**config.mk**
```make
export PLATFORM = asap7
export DESIGN_NAME = pe_feeder
export DESIGN_NICKNAME = d
export VERILOG_FILES = /design/src/rtl/systolic_pkg.sv /design/src/rtl/pe_feeder.sv
export SDC_FILE = /design/constraint.sdc
export NUM_CORES = 1
export LEC_CHECK = 0
export BUFFER_PORTS_ARGS = -buffer_cell BUFx2_ASAP7_75t_R
export CELL_PAD_IN_SITES_DETAIL_PLACEMENT = 1
export CELL_PAD_IN_SITES_GLOBAL_PLACEMENT = 1
export CORE_ASPECT_RATIO = 1.1
export CORE_UTILIZATION = 40
export CORNER = TC
export CTS_CLUSTER_SIZE = 28
export DETAILED_ROUTE_END_ITERATION = 12
export PLACE_DENSITY_LB_ADDON = 0.12
export RECOVER_POWER = 100
export SLEW_MARGIN = 30
export SYNTH_ARGS = -nofsm -noshare
export SYNTH_HDL_FRONTEND = slang
export SYNTH_SLANG_ARGS = --single-unit
```
**constraint.sdc**
```tcl
# times in ps, capacitances in fF
create_clock -name clk -period 975 [get_ports clk]
set_input_delay 97.5 -clock clk [delete_from_list [all_inputs] [get_ports clk]]
set_output_delay 97.5 -clock clk [all_outputs]
set_load 5 [all_outputs]
```
**src/rtl/systolic_pkg.sv**
```systemverilog
// Shared definitions for the systolic PE feeder: widths, init length and FSM encoding.
package systolic_pkg;
  localparam int DATA_W   = 16;
  localparam int CNT_W    = 8;
  localparam int PAIR_W   = 16;
  localparam int INIT_LEN = 2;
  localparam int INIT_W   = (INIT_LEN > 1) ? $clog2(INIT_LEN) : 1;

  typedef enum logic [2:0] {
    IDLE   = 3'd0,
    INIT   = 3'd1,
    ARM    = 3'd2,
    STREAM = 3'd3,
    DRAIN  = 3'd4,
    DONE   = 3'd5
  } state_t;

  // Total operand pairs for one command; evaluated once when a command is latched.
  function automatic logic [PAIR_W-1:0] pair_count(input logic [CNT_W-1:0] len,
                                                   input logic [CNT_W-1:0] jobs);
    return PAIR_W'(len) * PAIR_W'(jobs);
  endfunction
endpackage

```
**src/rtl/pe_feeder.sv**
```systemverilog
// Feeds an operand-pair stream into a PE's A/B FIFOs for cfg_jobs dot products of
// cfg_len MACs each, then waits for every result strobe before signalling done.
module pe_feeder
  import systolic_pkg::*;
(
  input  logic                     clk,
  input  logic                     rst,
  input  logic [CNT_W-1:0]         cfg_len,
  input  logic [CNT_W-1:0]         cfg_jobs,
  input  logic                     cmd_start,
  input  logic                     cmd_abort,
  output logic                     busy,
  output logic                     done,
  output logic                     err,
  input  logic                     src_valid,
  output logic                     src_ready,
  input  logic signed [DATA_W-1:0] src_a,
  input  logic signed [DATA_W-1:0] src_b,
  output logic signed [DATA_W-1:0] a_in,
  output logic signed [DATA_W-1:0] b_in,
  output logic                     awe,
  output logic                     bwe,
  output logic                     ais,
  output logic                     bis,
  output logic                     start,
  output logic [CNT_W-1:0]         max_cntr,
  input  logic                     aff,
  input  logic                     bff,
  input  logic                     se,
  input  logic                     sat,
  output logic                     sat_seen
);

  state_t              state_q, state_d;
  logic [CNT_W-1:0]    len_q, jobs_q;
  logic [PAIR_W-1:0]   pairs_left;
  logic [CNT_W-1:0]    results_seen, results_nxt;
  logic [INIT_W-1:0]   init_cnt;
  logic                aborting;

  logic cfg_bad, accept, active, abort, xfer, se_cnt, init_last, run_st, show_max;

  assign cfg_bad     = (cfg_len == '0) | (cfg_jobs == '0);
  assign accept      = (state_q == IDLE) & cmd_start & ~cfg_bad;
  assign active      = (state_q == INIT) | (state_q == ARM) | (state_q == STREAM) | (state_q == DRAIN);
  assign abort       = cmd_abort & active;
  assign run_st      = (state_q == STREAM) | (state_q == DRAIN);
  assign src_ready   = (state_q == STREAM) & ~aff & ~bff & (pairs_left != '0);
  // Abort wins over a same-cycle handshake so nothing lands in a FIFO being cleared.
  assign xfer        = src_valid & src_ready & ~cmd_abort;
  assign se_cnt      = se & run_st;
  assign results_nxt = results_seen + CNT_W'(se_cnt);
  assign init_last   = (init_cnt == INIT_W'(INIT_LEN - 1));
  assign show_max    = (state_q == ARM) | run_st | (state_q == DONE) | ((state_q == INIT) & aborting);

  assign awe  = xfer;
  assign bwe  = xfer;
  assign a_in = xfer ? src_a : '0;
  assign b_in = xfer ? src_b : '0;

  always_comb begin
    state_d  = state_q;
    busy     = (state_q != IDLE);
    done     = 1'b0;
    ais      = 1'b0;
    bis      = 1'b0;
    start    = 1'b0;
    max_cntr = show_max ? (len_q - CNT_W'(1)) : '0;
    unique case (state_q)
      IDLE: if (accept) state_d = INIT;
      INIT: begin
        ais = 1'b1;
        bis = 1'b1;
        if (init_last) state_d = aborting ? IDLE : ARM;
      end
      ARM: begin
        start   = 1'b1;
        state_d = STREAM;
      end
      STREAM: if (xfer && pairs_left == PAIR_W'(1)) state_d = DRAIN;
      DRAIN:  if (results_nxt == jobs_q) state_d = DONE;
      DONE: begin
        done    = 1'b1;
        state_d = IDLE;
      end
      default: state_d = IDLE;
    endcase
    if (abort) state_d = INIT;
  end

  always_ff @(posedge clk or posedge rst) begin
    if (rst) begin
      state_q      <= IDLE;
      len_q        <= '0;
      jobs_q       <= '0;
      pairs_left   <= '0;
      results_seen <= '0;
      init_cnt     <= '0;
      aborting     <= 1'b0;
      sat_seen     <= 1'b0;
      err          <= 1'b0;
    end else begin
      state_q <= state_d;
      err     <= (state_q == IDLE) & cmd_start & cfg_bad;

      if (accept) begin
        len_q        <= cfg_len;
        jobs_q       <= cfg_jobs;
        pairs_left   <= pair_count(cfg_len, cfg_jobs);
        results_seen <= '0;
        sat_seen     <= 1'b0;
        aborting     <= 1'b0;
      end else begin
        if (xfer)         pairs_left   <= pairs_left - PAIR_W'(1);
        if (se_cnt)       results_seen <= results_nxt;
        if (sat && run_st) sat_seen    <= 1'b1;
      end

      if (abort) begin
        aborting   <= 1'b1;
        pairs_left <= '0;
      end

      // Restart the clear window on every entry, including an abort landing mid-INIT.
      if (state_d == INIT && (state_q != INIT || abort))
        init_cnt <= '0;
      else if (state_q == INIT)
        init_cnt <= init_cnt + INIT_W'(1);
    end
  end

endmodule

```
==> reports/qor.txt <==
P per Cell Area = 5230 nW/um^2
Starting Density = 41.0%
Area grow syn2layout = 14.1%
Skew-Pair Late Insertion Delay = 59 ps
Unrepaired setup endpoints after global routing = false
First-pass GRT wire length = 2760 um
Fmax = 1540 MHz
Fill count = 1325
Seq/Total Area, Yosys = 23.0%
Largest net degree at the start of global routing = 48
Synth top cells by count = AND2x2 (115), INVx1 (67), XNOR2x2 (50)
CP delay by family, top = adder cells
Area of the multi-input gates = 53.6 um^2
Crit path kind = input port to register
Die width = 15.3 um
Vias per cell = 6.38
Row count = 53
Hold Path Class = input port to asynchronous set/reset pin
Top area cells in the synthesized netlist = DFFASRHQNx1 (23%), AND2x2 (13%), XNOR2x2 (10%)
Cell taking the most area after synthesis = DFFASRHQNx1
Synth top area share = 23.0%
Total grt overflow = 0
Cts hold-fix bufs = 0
Setup TNS = 0 ps
CTS root buffer = BUFx4
Sequential cell area = 17.8 um^2
WHS = 48.3 ps
Slew margin rel. = 51.4%
Avg Inst Size Synth = 0.125 um^2
PostCTS Resize Cnt = 0
Placed insts = 846
Clock buffer count from CTS = 5
Worst slew pin tran = 156 ps
H-tree depth = 2
Core area = 189 um^2
Tcrit/Tclk final = 66.6%
Clk pin slew, worst setup/hold paths = 29 ps
Initial DRT Pass Iterations = 4
Core Util, Final = 46.8%
Min cycle time layout = 649 ps
Maximum vdd ir drop = 1.11 mV
Slew Viols, Final = 0
Worst path slowest cell = FAx1
CP Launch Type = input port
M3 WL = 878 um
RePlAce Congestion = 0.575
FF-to-FF path depth = 10
Post-route ant nets = 0
Layout Nets = 842
Req. time, crit path = 1015 ps
WL M4 = 94 um
Synth cell types = 35
Port bufs = 106
Flop and latch count out of synthesis = 47
Status = finished clean
CP peak stage delay = 69 ps
Post-synth ARST share = 100%
Dpl hpwl = 1380 um
CP dominant cell by count = FAx1
Reg2reg setup slack = 536 ps
Final setup viols = 0
1st-iter DRT viols = 179
Fraction of layout cells with a size suffix above 1 = 50.5%
Clk_skew = 4.36 ps
Remaining DRCs = 0
Inserted Diodes = 0
RR Endpoint = pairs_left[4]
Max clock buf depth = 2
Setup bufs post-CTS = 0
Post-route setup slack = 326 ps
Total wire length = 1670 um
Worst-path cell chain = BUFx2 -> AND2x2 -> AND3x1 -> FAx1 -> XOR2x2 -> FAx1 -> INVx1 -> FAx1 -> FAx1 -> FAx1 -> MAJx2 -> MAJx2 -> OA31x2 -> NOR2x1 -> AO21x1 -> XNOR2x2 -> AO221x1
Gr usage total = 8.22%
Leakage = 69.3 nW
CP Buf/Inv Count = 2
CTS tree = built
# clock sinks = 47
# Max-Cap Violations = 0
Yosys Warn Count = 1
Synthesized area = 77.6 um^2
Wl on M2 = 633 um
Die H = 16.6 um
Final cell count without fillers = 856
Final Hold Fails = 0
Number of global-route vias before repair = 5537
Routed wire per std cell = 1.95 um
Cells after synthesis = 620
IO Count = 107
Total number of vias = 5460
Ys flop type = DFFASRHQNx1
Top-count cell post-synth = AND2x2
Die area = 254 um^2
Worst R2R Start = state_q[2]
Post-place setup slack = 256 ps
WP data arrival = 690 ps
CP endpoint kind = register
CP max FO = 14
[cell type report]
cell class / instances / share of cell area [%]
Clock buffer: 6 / 0.774
Clock inverter: 2 / 0.214
Inverter: 67 / 3.31
Multi-Input combinational cell: 468 / 60.5
Sequential cell: 47 / 20.1
Tap cell: 106 / 3.49
Tie cell: 47 / 2.32
Timing Repair Buffer: 113 / 9.30
[worst register-to-register path, stage by stage (launching register included)]
cell and delay, ps:
DFFASRHQNx1 91, INVx1 34, OR5x1 60, AOI211x1 18, BUFx2 34, BUFx2 36
BUFx2 38, AND5x1 48, XNOR2x2 37, AO21x1 20, AND2x2 19
[worst max path at each step]
stage / to / start / slack (ps) / cells past startpoint
5_1_grt: pairs_left[13] / cfg_len[1] / 298 / 17
3_5_place_dp: pairs_left[13] / cfg_len[1] / 256 / 17
3_3_place_gp: pairs_left[13] / cfg_len[1] / 262 / 17
6_report: pairs_left[13] / cfg_len[1] / 326 / 17
2_1_floorplan: pairs_left[13] / cfg_len[0] / 288 / 17
4_1_cts: pairs_left[13] / cfg_len[1] / 322 / 17
[layer usage]
layer / track usage [%] / part of all wire [%] / vias to the layer above
M1: - / - / 2127
M2: 18.2 / 38 / 3078
M4: 1.48 / 5.6 / 65
M5: 2.10 / 3.6 / 0
M3: 17.9 / 53 / 190
M7: 0 / 0 / -
M6: 0 / 0 / 0
[report_power, final]
| part | internal [W] | leakage, nW | switching (W) |
|---|---|---|---|
| Sequential | 0.0000839 | 7.77 | 0.0000304 |
| Combinational | 0.000170 | 60.5 | 0.000146 |
| Clock | 0.0000139 | 1.07 | 0.0000195 |
| Total | 0.000267 | 69.3 | 0.000196 |
[metrics by stage]
stage	power, W	area (um^2)
floorplan	0.000401	79.6
global placement	0.000434	87.7
detailed placement	0.000437	88.1
CTS	0.000470	89.0
global route	0.000483	88.6
finish	0.000463	88.6
[cell usage in the layout, fill, tap and decap left out, types with 9 or more instances in the layout]
cell type      n
AO21x1        23
OR3x1          9
INVx1         67
NOR2x1        21
XNOR2x2       50
TIEHIx1       47
MAJx2         11
FAx1          36
OA21x2        35
NAND2x1       42
AND3x1        29
OR2x2         14
OA211x2       14
AND2x2       115
DFFASRHQNx1   47
BUFx2        113
XOR2x2        14
[registers in the layout (all words and copies together), names as in the netlist]
signal / flops
results_seen: 8
len_q: 8
pairs_left: 16
err: 1
sat_seen: 1
aborting: 1
state_q: 3
init_cnt: 1
jobs_q: 8
[kinds of logic after synthesis]
logic type | count (synthesis) | synth area share, %
other | 1 | 0.0564
xor gates and xnor gates | 68 | 14.1
adders and majority gates | 47 | 11.3
AOI/OAI and AO/OA | 94 | 13.5
and+or+nand+nor | 259 | 30.6
buffers and inverters | 104 | 7.50
DFF | 47 | 23.0
Power figures use the tool's default switching activity.
